**src/rtl/dmem_ctrl.sv**
```systemverilog
// dmem_ctrl: multi-cycle data-memory access controller with pipeline stall and watchdog
module dmem_ctrl #(
    parameter int TIMEOUT = 16
) (
    input  logic        clk_i,
    input  logic        rst_i,
    input  logic        mem_read_i,
    input  logic        mem_write_i,
    input  logic [31:0] addr_i,
    input  logic [31:0] wdata_i,
    output logic        stall_o,
    output logic [31:0] rdata_o,
    output logic        rdata_valid_o,
    output logic        err_o,
    output logic        mem_req_o,
    output logic        mem_we_o,
    output logic [31:0] mem_addr_o,
    output logic [31:0] mem_wdata_o,
    input  logic        mem_ack_i,
    input  logic [31:0] mem_rdata_i
);
    typedef enum logic [1:0] {IDLE, BUSY, DONE} state_t;

    localparam logic [7:0] LAST = 8'(TIMEOUT - 1);

    state_t     state;
    logic [7:0] cnt;
    logic       req;

    assign req     = mem_read_i | mem_write_i;
    assign stall_o = (state == IDLE) ? req : (state == BUSY);

    // Access FSM: latch in IDLE, wait for ack or watchdog in BUSY, release pipeline for one cycle in DONE
    always_ff @(posedge clk_i) begin
        if (rst_i) begin
            state         <= IDLE;
            cnt           <= '0;
            mem_req_o     <= 1'b0;
            mem_we_o      <= 1'b0;
            mem_addr_o    <= '0;
            mem_wdata_o   <= '0;
            rdata_o       <= '0;
            rdata_valid_o <= 1'b0;
            err_o         <= 1'b0;
        end else begin
            case (state)
                IDLE: begin
                    if (req) begin
                        mem_addr_o  <= addr_i;
                        mem_wdata_o <= wdata_i;
                        mem_we_o    <= mem_write_i;
                        err_o       <= err_o | (mem_read_i & mem_write_i);
                        cnt         <= '0;
                        mem_req_o   <= 1'b1;
                        state       <= BUSY;
                    end
                end
                BUSY: begin
                    cnt <= (cnt == 8'hff) ? cnt : cnt + 8'd1;
                    if (mem_ack_i || cnt == LAST) begin
                        if (!mem_we_o) rdata_o <= mem_ack_i ? mem_rdata_i : '0;
                        err_o         <= err_o | ~mem_ack_i;
                        mem_req_o     <= 1'b0;
                        rdata_valid_o <= ~mem_we_o;
                        state         <= DONE;
                    end
                end
                DONE: begin
                    rdata_valid_o <= 1'b0;
                    state         <= IDLE;
                end
                default: state <= IDLE;
            endcase
        end
    end
endmodule

```
**config.mk**
```make
export PLATFORM = ihp-sg13g2
export DESIGN_NAME = dmem_ctrl
export DESIGN_NICKNAME = d
export VERILOG_FILES = /design/src/rtl/dmem_ctrl.sv
export SDC_FILE = /design/constraint.sdc
export NUM_CORES = 1
export LEC_CHECK = 0
export ABC_AREA = 0
export BUFFER_PORTS_ARGS = -buffer_cell sg13g2_buf_1
export CAP_MARGIN = 5
export CORE_UTILIZATION = 40
export DETAILED_ROUTE_END_ITERATION = 16
export GPL_TIMING_DRIVEN = 0
export HOLD_SLACK_MARGIN = 0.12
export PLACE_DENSITY = 0.67
export SYNTH_ARGS = -nofsm -noshare
export SYNTH_HDL_FRONTEND = slang
export SYNTH_SLANG_ARGS = --single-unit
```
**constraint.sdc**
```tcl
create_clock -name clk_i -period 1.3 [get_ports clk_i]
set_input_delay 0.065 -clock clk_i [delete_from_list [all_inputs] [get_ports clk_i]]
set_output_delay 0.065 -clock clk_i [all_outputs]
set_load 0.02 [all_outputs]
```
**ihp-sg13g2_excerpts/config.mk**
```make
# Some lines of ihp-sg13g2/config.mk
# A value set with ?= is a default, which the design's own settings replace.
export DONT_USE_CELLS += \
sg13g2_lgcp_1 \
sg13g2_sighold \
sg13g2_slgcp_1 \
sg13g2_dfrbp_2
export MIN_ROUTING_LAYER    ?= Metal2
export MAX_ROUTING_LAYER    ?= Metal5
```
**ihp-sg13g2_excerpts/tech.lef**
```lef
# Some lines of ihp-sg13g2/lef/sg13g2_tech.lef
LAYER Metal2
  TYPE ROUTING ;
  DIRECTION VERTICAL ;
  PITCH 0.48 ;
  WIDTH 0.20 ;
END Metal2
LAYER Metal3
  TYPE ROUTING ;
  DIRECTION HORIZONTAL ;
  PITCH 0.42 ;
  WIDTH 0.20 ;
END Metal3
LAYER Metal4
  TYPE ROUTING ;
  DIRECTION VERTICAL ;
  PITCH 0.48 ;
  WIDTH 0.20 ;
END Metal4
LAYER Metal5
  TYPE ROUTING ;
  DIRECTION HORIZONTAL ;
  PITCH 0.42 ;
  WIDTH 0.20 ;
END Metal5
# Some lines of ihp-sg13g2/lef/sg13g2_stdcell.lef
SITE CoreSite
  CLASS CORE ;
  SIZE 0.48 BY 3.78 ;
END CoreSite
```
**ihp-sg13g2_excerpts/setRC.tcl**
```tcl
# Some lines of ihp-sg13g2/setRC.tcl
# kohm/um and pF/um, for estimates until the routed wires are extracted.
set_layer_rc -layer Metal2 -resistance 2.53519E-03 -capacitance 1.69121E-04
set_layer_rc -layer Metal3 -resistance 1.54329E-03 -capacitance 1.82832E-04
set_layer_rc -layer Metal4 -resistance 6.31424E-04 -capacitance 1.66454E-04
set_layer_rc -layer Metal5 -resistance 6.84051E-04 -capacitance 8.57431E-05
set_wire_rc -signal -resistance 2.07259E-03 -capacitance 1.73072E-04
set_wire_rc -clock -resistance 2.48603E-03 -capacitance 1.44812E-04
```
**ihp-sg13g2_excerpts/cells.lib**
```liberty
/* An excerpt, not the whole library; the values are those that the flow read. Cells: for some kinds
   of gate, the type with the most instances after synthesis. It also covers part of the worst setup
   path after layout. Delay tables are given for some arcs of that path, cut to the rows and columns
   near its slews and loads. Further tables are examples, with their first few index points only.
   Everything else is left out. */
/* ihp-sg13g2/lib/sg13g2_stdcell_typ_1p20V_25C.lib */
library (sg13g2_stdcell_typ_1p20V_25C) {
  delay_model : table_lookup;
  capacitive_load_unit (1,pf);
  leakage_power_unit : "1pW";
  time_unit : "1ns";
  voltage_unit : "1V";
  input_threshold_pct_fall : 50;
  input_threshold_pct_rise : 50;
  nom_temperature : 25;
  nom_voltage : 1.2;
  output_threshold_pct_fall : 50;
  output_threshold_pct_rise : 50;
  slew_lower_threshold_pct_fall : 20;
  slew_lower_threshold_pct_rise : 20;
  slew_upper_threshold_pct_fall : 80;
  slew_upper_threshold_pct_rise : 80;
  operating_conditions (sg13g2_stdcell_typ_1p20V_25C) {
    process : 1;
    temperature : 25;
    voltage : 1.2;
  }
  lu_table_template (TIMING_DELAY_7x7ds1) {
    variable_1 : input_net_transition;
    variable_2 : total_output_net_capacitance;
  }
  power_lut_template (passive_POWER_7x1ds1) {
    variable_1 : input_transition_time;
  }
  cell (sg13g2_a21oi_1) {
    area : 9.072;
    cell_leakage_power : 114.477;
    pin (Y) {
      direction : "output";
      function : "!((A1*A2)+B1)";
      timing () {
        related_pin : "A2";
        timing_sense : negative_unate;
        timing_type : combinational;
        cell_rise (TIMING_DELAY_7x7ds1) {
          index_1 ("0.0186, 0.0966");
          index_2 ("0.001, 0.0234, 0.039");
          values ( \
            "0.0549455, 0.186451, 0.276798", \
            "0.0831245, 0.219637, 0.310125" \
          );
        }
      }
    }
    pin (A1) {
      direction : "input";
      capacitance : 0.00301392;
    }
    pin (A2) {
      direction : "input";
      capacitance : 0.00304949;
    }
    pin (B1) {
      direction : "input";
      capacitance : 0.00287829;
    }
  }
  cell (sg13g2_buf_1) {
    area : 7.2576;
    pin (X) {
      direction : "output";
      function : "A";
      timing () {
        related_pin : "A";
        timing_sense : positive_unate;
        timing_type : combinational;
        cell_fall (TIMING_DELAY_7x7ds1) {
          index_1 ("0.0186, 0.0966");
          index_2 ("0.001, 0.0234");
          values ( \
            "0.0526983, 0.107891", \
            "0.0854813, 0.142136" \
          );
        }
      }
    }
    pin (A) {
      direction : "input";
      capacitance : 0.00226339;
    }
  }
  cell (sg13g2_dfrbpq_1) {
    area : 48.9888;
    cell_leakage_power : 510.516;
    pin (Q) {
      direction : "output";
      function : "IQ";
    }
    pin (CLK) {
      direction : "input";
      capacitance : 0.00276968;
      internal_power () {
        rise_power (passive_POWER_7x1ds1) {
          index_1 ("0.0186, 0.0966, 0.174");
          values ( \
            "0.0110468, 0.0106605, 0.0106869" \
          );
        }
      }
    }
    pin (D) {
      direction : "input";
      capacitance : 0.00141962;
    }
    pin (RESET_B) {
      direction : "input";
      capacitance : 0.00508666;
    }
    ff (IQ,IQN) {
      clear : "RESET_B'";
      clocked_on : "CLK";
      next_state : "D";
    }
  }
  cell (sg13g2_nand2_1) {
    area : 7.2576;
    cell_leakage_power : 81.2456;
    pin (Y) {
      direction : "output";
      function : "!(A*B)";
      timing () {
        related_pin : "B";
        timing_sense : negative_unate;
        timing_type : combinational;
        cell_fall (TIMING_DELAY_7x7ds1) {
          index_1 ("0.0186, 0.0966");
          index_2 ("0.001, 0.0234, 0.039");
          values ( \
            "0.0350609, 0.128175, 0.191859", \
            "0.0596944, 0.16506, 0.229528" \
          );
        }
      }
    }
    pin (A) {
      direction : "input";
      capacitance : 0.00288593;
    }
    pin (B) {
      direction : "input";
      capacitance : 0.00297812;
    }
  }
  cell (sg13g2_nand2_2) {
    area : 10.8864;
    pin (Y) {
      direction : "output";
      function : "!(A*B)";
      timing () {
        related_pin : "A";
        timing_sense : negative_unate;
        timing_type : combinational;
        cell_rise (TIMING_DELAY_7x7ds1) {
          index_1 ("0.0186, 0.0966");
          index_2 ("0.001, 0.0468, 0.078");
          values ( \
            "0.0204448, 0.0866931, 0.130066", \
            "0.0389719, 0.129352, 0.17423" \
          );
        }
      }
    }
    pin (A) {
      direction : "input";
      capacitance : 0.00559162;
    }
    pin (B) {
      direction : "input";
      capacitance : 0.00571313;
    }
  }
  cell (sg13g2_or2_1) {
    area : 9.072;
    pin (X) {
      direction : "output";
      function : "(A+B)";
      timing () {
        related_pin : "B";
        timing_sense : positive_unate;
        timing_type : combinational;
        cell_fall (TIMING_DELAY_7x7ds1) {
          index_1 ("0.0186, 0.0966, 0.174");
          index_2 ("0.001, 0.0234");
          values ( \
            "0.0860163, 0.150795", \
            "0.117977, 0.183621", \
            "0.140645, 0.207804" \
          );
        }
      }
    }
    pin (A) {
      direction : "input";
      capacitance : 0.00246875;
    }
    pin (B) {
      direction : "input";
      capacitance : 0.00229712;
    }
  }
}
```
Word-level counts from Yosys, hierarchy flattened. Index checks and enable logic that the tools add are counted.

Eq/ne operators: 7. Reduce and logical (&&, ||, !) cells: 10. Bitwise logic cells: 6. Mux-type cells: 16. $add $sub $neg: 1.

Operators by type and width (number): 32-bit two-way mux (1); 8-bit two-way mux (2); 8-bit one-hot mux with 2 select lines (1); 3-bit AND reduction (3); 8-bit by 1-bit adder with 8-bit output, second input constant (1); 8-bit by 4-bit equality test with 1-bit output, second input constant (1); 8-bit equality test, second input constant (1); 1-bit two-way mux (6); 1-bit one-hot mux with 2 select lines (3); 2-bit AND reduction (3); 2-bit two-way mux (2); 2-bit inequality test, second input constant (2); 2-bit one-hot mux with 2 select lines (1); 2-bit nonzero test (2); 1-bit bitwise OR (3); 2-bit by 1-bit equality test with 1-bit output, second input constant (1); 2-bit equality test, second input constant (1); 2-bit zero test (1); 2-bit by 1-bit inequality test with 1-bit output, second input constant (1); 1-bit inverter (2); 1-bit AND (1); 1-bit logical OR (1).

Input port bits: 101. Output and inout port bits: 101. Bits in registers: 110.

Longest topological paths before layout.
Depth after elaboration: 4. Depth in mapped cells: 7. Mapped depth without buffers: 4.

Worst setup path before layout. Ideal clock, no wire load.

Path type: flip-flop to flip-flop. Start point: register state[1]. End point: register rdata_o[0]. Stages on the path, launching flop included: 6. Setup slack: 279 ps. Setup time: 126 ps. Data arrival time: 895 ps. Path buffers: 1. Period minus slack after synthesis: 1021 ps. Cell sequence: dfrbpq_1 > nand2b_2 > nor4_2 > buf_8 > nand2_1 > a21oi_1.

Longest elaborated chain between the ends: 2.

Ends and longest elaborated chain: start, declared (line 26) `state_t state;`; start signal, assigned (line 36) `state <= IDLE;`; start signal, assigned (line 55) `state <= BUSY;`; start signal, assigned (line 65) `state <= DONE;`; 2-bit by 1-bit equality test with 1-bit output (line 46) `case (state)`; 3-bit AND reduction (no source line); end signal, assigned (line 61) `if (!mem_we_o) rdata_o <= mem_ack_i ? mem_rdata_i : '0;`; end, declared (line 12) `output logic [31:0] rdata_o,`.

Every way passes these cells. A chain may end at the register's enable or synchronous reset.

Worst setup path in the final report.
Start point: input mem_read_i. End point: register mem_addr_o[7].

Longest elaborated chain between the ends: 2.

Ends and longest elaborated chain: start, declared (line 7) `input logic mem_read_i,`; 1-bit bitwise OR (line 30) `assign req = mem_read_i | mem_write_i;`; 2-bit AND reduction (no source line); end signal, assigned (line 49) `mem_addr_o <= addr_i;`; end, declared (line 17) `output logic [31:0] mem_addr_o,`.

Every way passes these cells.

The excerpt's cells in the synthesized netlist.
Instances and area: nand2_1 (number 168, area 1219.3 µm²); dfrbpq_1 (number 110, area 5388.8 µm²); a21oi_1 (number 106, area 961.6 µm²); buf_1 (number 17, area 123.4 µm²); or2_1 (number 1, area 9.1 µm²); other types (25) (number 111, area 1135.7 µm²); total (number 513, area 8837.9 µm²).

Cell delays on the worst setup path of the routed design. With extracted wires. A load is pins plus wire; the timer also models wire resistance, so a delay can differ from the table's value at that load.

Path type: input port to flip-flop. Input arrival: 0.0650 ns.

Arc by arc: dlygate4sd3_1 (arc A -> X, edges fall -> fall, input wire delay 0.0000 ns, input transition 0.0000 ns, fanout 1, load 0.0060 pF, cell delay 0.3661 ns, output arrival 0.4311 ns); buf_1 (arc A -> X, edges fall -> fall, input wire delay 0.0001 ns, input transition 0.0451 ns, fanout 2, load 0.0070 pF, cell delay 0.0788 ns, output arrival 0.5100 ns); or2_1 (arc B -> X, edges fall -> fall, input wire delay 0.0001 ns, input transition 0.0316 ns, fanout 4, load 0.0220 pF, cell delay 0.1521 ns, output arrival 0.6621 ns); nand2_2 (arc A -> Y, edges fall -> rise, input wire delay 0.0002 ns, input transition 0.0847 ns, fanout 5, load 0.0306 pF, cell delay 0.0919 ns, output arrival 0.7543 ns); buf_2 (arc A -> X, edges rise -> rise, input wire delay 0.0004 ns, input transition 0.0812 ns, fanout 3, load 0.0137 pF, cell delay 0.1058 ns, output arrival 0.8604 ns); buf_4 (arc A -> X, edges rise -> rise, input wire delay 0.0000 ns, input transition 0.0404 ns, fanout 8, load 0.0455 pF, cell delay 0.1186 ns, output arrival 0.9791 ns); buf_2 (arc A -> X, edges rise -> rise, input wire delay 0.0003 ns, input transition 0.0604 ns, fanout 3, load 0.0142 pF, cell delay 0.0965 ns, output arrival 1.0759 ns); buf_4 (arc A -> X, edges rise -> rise, input wire delay 0.0002 ns, input transition 0.0407 ns, fanout 8, load 0.0431 pF, cell delay 0.1170 ns, output arrival 1.1931 ns); nand2_1 (arc B -> Y, edges rise -> fall, input wire delay 0.0004 ns, input transition 0.0581 ns, fanout 1, load 0.0116 pF, cell delay 0.0945 ns, output arrival 1.2880 ns); a21oi_1 (arc A2 -> Y, edges fall -> rise, input wire delay 0.0002 ns, input transition 0.0791 ns, fanout 1, load 0.0069 pF, cell delay 0.1123 ns, output arrival 1.4005 ns).

Data arrival time: 1.4006 ns. Required time: 1.4613 ns. Setup slack: 0.0607 ns.

==> out/metrics.cfg <==
[status]
status = complete, but fails checks
violations = max-fanout violations

[clock_network]
clock-sinks = 110
cts_htree_levels = 4
tritoncts = done
clk_path_buf_depth = 2
path_clk_slew_ps = 30
cts_root_buf = buf_8
cts_buffers = 17
insertion_delay_ps = 300

[worst_setup_path]
path_class = in2reg
cp_data_arrival_time_ps = 1400
required_ps = 1460
crit_path_end_kind = register
worstSetupStartpointType = input pin
cp_max_fo = 8

[placement]
routabilityCongestion = 0.588
dp_hpwl_um = 17900
io_buffers = 201

[die]
die_x_um = 184
io_pins = 202
tap_cells = 0
die_area_sq_um = 33700
rows = 38
core-area_sq_um = 21300
start_util_pct = 41.5
die_h_um = 184

[drt]
drtIter0Drc = 280
wire_per_inst_um = 25.2
highest_layer = Metal5
ant_nets = 0
vias = 5156
drt-pass1-iter-count = 5
dr_wl_metal4_um = 1070
drc = 0
metal2_length_um = 13100
wl_um = 25100
route.metal3.wl_um = 11000
viasPerCell = 5.18

[sta]
fin_crit_sh_pct = 95.3
finalHoldViolations = 0
fin_skew_ps = 3.91
setup_violations = 0
fin_setup_tns_ps = 0
drv_fanout = 1
worst_pin_slew_ps = 254
min_period_ps = 1240
max-slew-margin-rel_pct = 89.9
maxSlewViolCount = 0
fmax_mhz = 807

[pwr]
leakagePower_uw = 0.563
ir_worst_vdd_mv = 53.5
powerDensity_nw_per_um2 = 623

[layout]
area_growth_syn_to_layout_pct = 58.9
utilization_pct = 65.9
seqCellArea_sq_um = 5400
num-fill-cells = 1008
antenna_cells = 0
drive_gt1_share_pct = 6.53
multi_input_area_sq_um = 3040
layout.nets = 1097

[global_routing]
globalRouteOverflowTotal = 0
antenna_found_initial = 0
grtUsageTotal_pct = 10.0
grt_max_degree = 17
grt_pass1_wl_um = 38200
grt_pass1_vias = 5275

[hold_path]
hold_class = in2reg

[yosys]
yosysSeqAreaShare_pct = 61.0
synth_area_sq_um = 8840
avgSynthCellArea_sq_um = 17.2
ys_types = 30
yosys_warnings = 1
synth_seq_cells = 110
synth_cells = 513

[flow_run]
max_cap_viol_count = 0

[sequential cells by signal, indices dropped and copies added (netlist names)]
register,cells
mem_we_o,1
rdata_o,32
err_o,1
mem_addr_o,32
mem_req_o,1
rdata_valid_o,1
cnt,8
mem_wdata_o,32
state,2
[synthesized netlist by cell type]
master | count | area [sq um]
a21oi_2 | 1 | 14.5
o21ai_1 | 40 | 363
nand2b_2 | 1 | 14.5
nand2_1 | 168 | 1220
inv_1 | 6 | 32.7
buf_4 | 3 | 43.5
nor4_2 | 2 | 43.5
nor3_1 | 3 | 27.2
nand3b_1 | 2 | 25.4
a22oi_1 | 2 | 21.7
and4_1 | 2 | 29.0
dfrbpq_1 | 110 | 5390
a21o_1 | 1 | 12.7
nand4_1 | 2 | 21.8
a221oi_1 | 1 | 14.5
or3_1 | 1 | 12.7
nand2b_1 | 2 | 18.1
nor2_1 | 6 | 43.5
buf_1 | 17 | 123
buf_8 | 4 | 94.3
xor2_1 | 1 | 14.5
buf_2 | 14 | 127
nor2b_1 | 3 | 27.2
and2_1 | 5 | 45.4
a21oi_1 | 106 | 962
nor4_1 | 2 | 21.8
nand3_1 | 5 | 45.4
tiehi | 1 | 7.26
or2_1 | 1 | 9.07
or4_1 | 1 | 14.5
[final timing paths]
check / from / endpoint / slack [ps] / depth (start not counted)
worst max-delay path: mem_read_i / mem_addr_o[7] / 60 / 10
worst min-delay path: rst_i / rdata_o[13] / 150 / 6
worst max register to register: state[1] / mem_wdata_o[24] / 90 / 9
worst min register to register: mem_wdata_o[21] / mem_wdata_o[21] / 290 / 2
[cells in the final DEF (no fill, tap or decap), drive strengths merged, types with 3 or more instances in the layout]
| cell type | Yosys | layout |
|---|---|---|
| nand3 | 5 | 5 |
| tiehi | 1 | 110 |
| o21ai | 40 | 40 |
| dlygate4sd3 | 0 | 100 |
| nor2 | 6 | 6 |
| and2 | 5 | 5 |
| nor2b | 3 | 3 |
| buf | 38 | 310 |
| nand2 | 168 | 168 |
| inv | 6 | 8 |
| dfrbpq | 110 | 110 |
| a21oi | 107 | 107 |
| nor3 | 3 | 3 |
| nor4 | 4 | 4 |
| nand2b | 3 | 3 |
[critical path, stage by stage]
cell	delay (ps)
dlygate4sd3_1	370
buf_1	80
or2_1	150
nand2_2	90
buf_2	110
buf_4	120
buf_2	100
buf_4	120
nand2_1	90
a21oi_1	110
[what timing repair did]
item,4_1_cts,5_1_grt
hold endpoints to repair,99,0
pin swaps,4,9
gates resized for setup,16,23
hold buffers,100,0
endpoints found under the setup margin,67,60
setup buffers,5,14
[cell families (layout without fill, tap and decap cells)]
family                    Yosys count  count (layout)  share of synthesized area [%]
and+or+nand+nor                   206             206                           18.3
AOI/OAI and AO/OA                 151             151                           15.7
DFF                               110             110                           61.0
buffers and inverters              44             418                           4.76
other                               1             110                         0.0821
xor gates and xnor gates            1               1                          0.164
[metrics by stage]
step | setup WS [ps] | total power, uW | cell area, sq um | hold WS (ps) | instances
6_report | 60.7 | 8740 | 14000 | 153 | 996
5_1_grt | -2.97 | 9020 | 14000 | 156 | 996
4_1_cts | 5.71 | 8740 | 13800 | 133 | 983
3_5_place_dp | -261 | 5720 | 11300 | 232 | 859
3_3_place_gp | 55.0 | 5650 | 11100 | 231 | 823
2_1_floorplan | 279 | 5370 | 9630 | 171 | 622
[report_power, final]
| group | total, uW | switching (uW) | internal, uW |
|---|---|---|---|
| logic | 1050 | 579 | 469 |
| clock network | 2800 | 952 | 1850 |
| registers | 4890 | 69.2 | 4830 |
[per-layer routing]
metal,vias to the layer above,GRT usage [%]
Metal1,2667,-
Metal2,2316,25.9
Metal3,171,15.2
Metal4,2,0.279
Metal5,-,0
[area by class of cell]
type	count	share of cell area, %
clock inverter	2	0.0775
tie	110	5.69
clock buffer	17	5.34
timing repair buffer	356	25.7
multi-input combinational	358	21.6
buffer	37	2.89
sequential	110	38.4
inverter	6	0.233
Power figures use the tool's default switching activity.
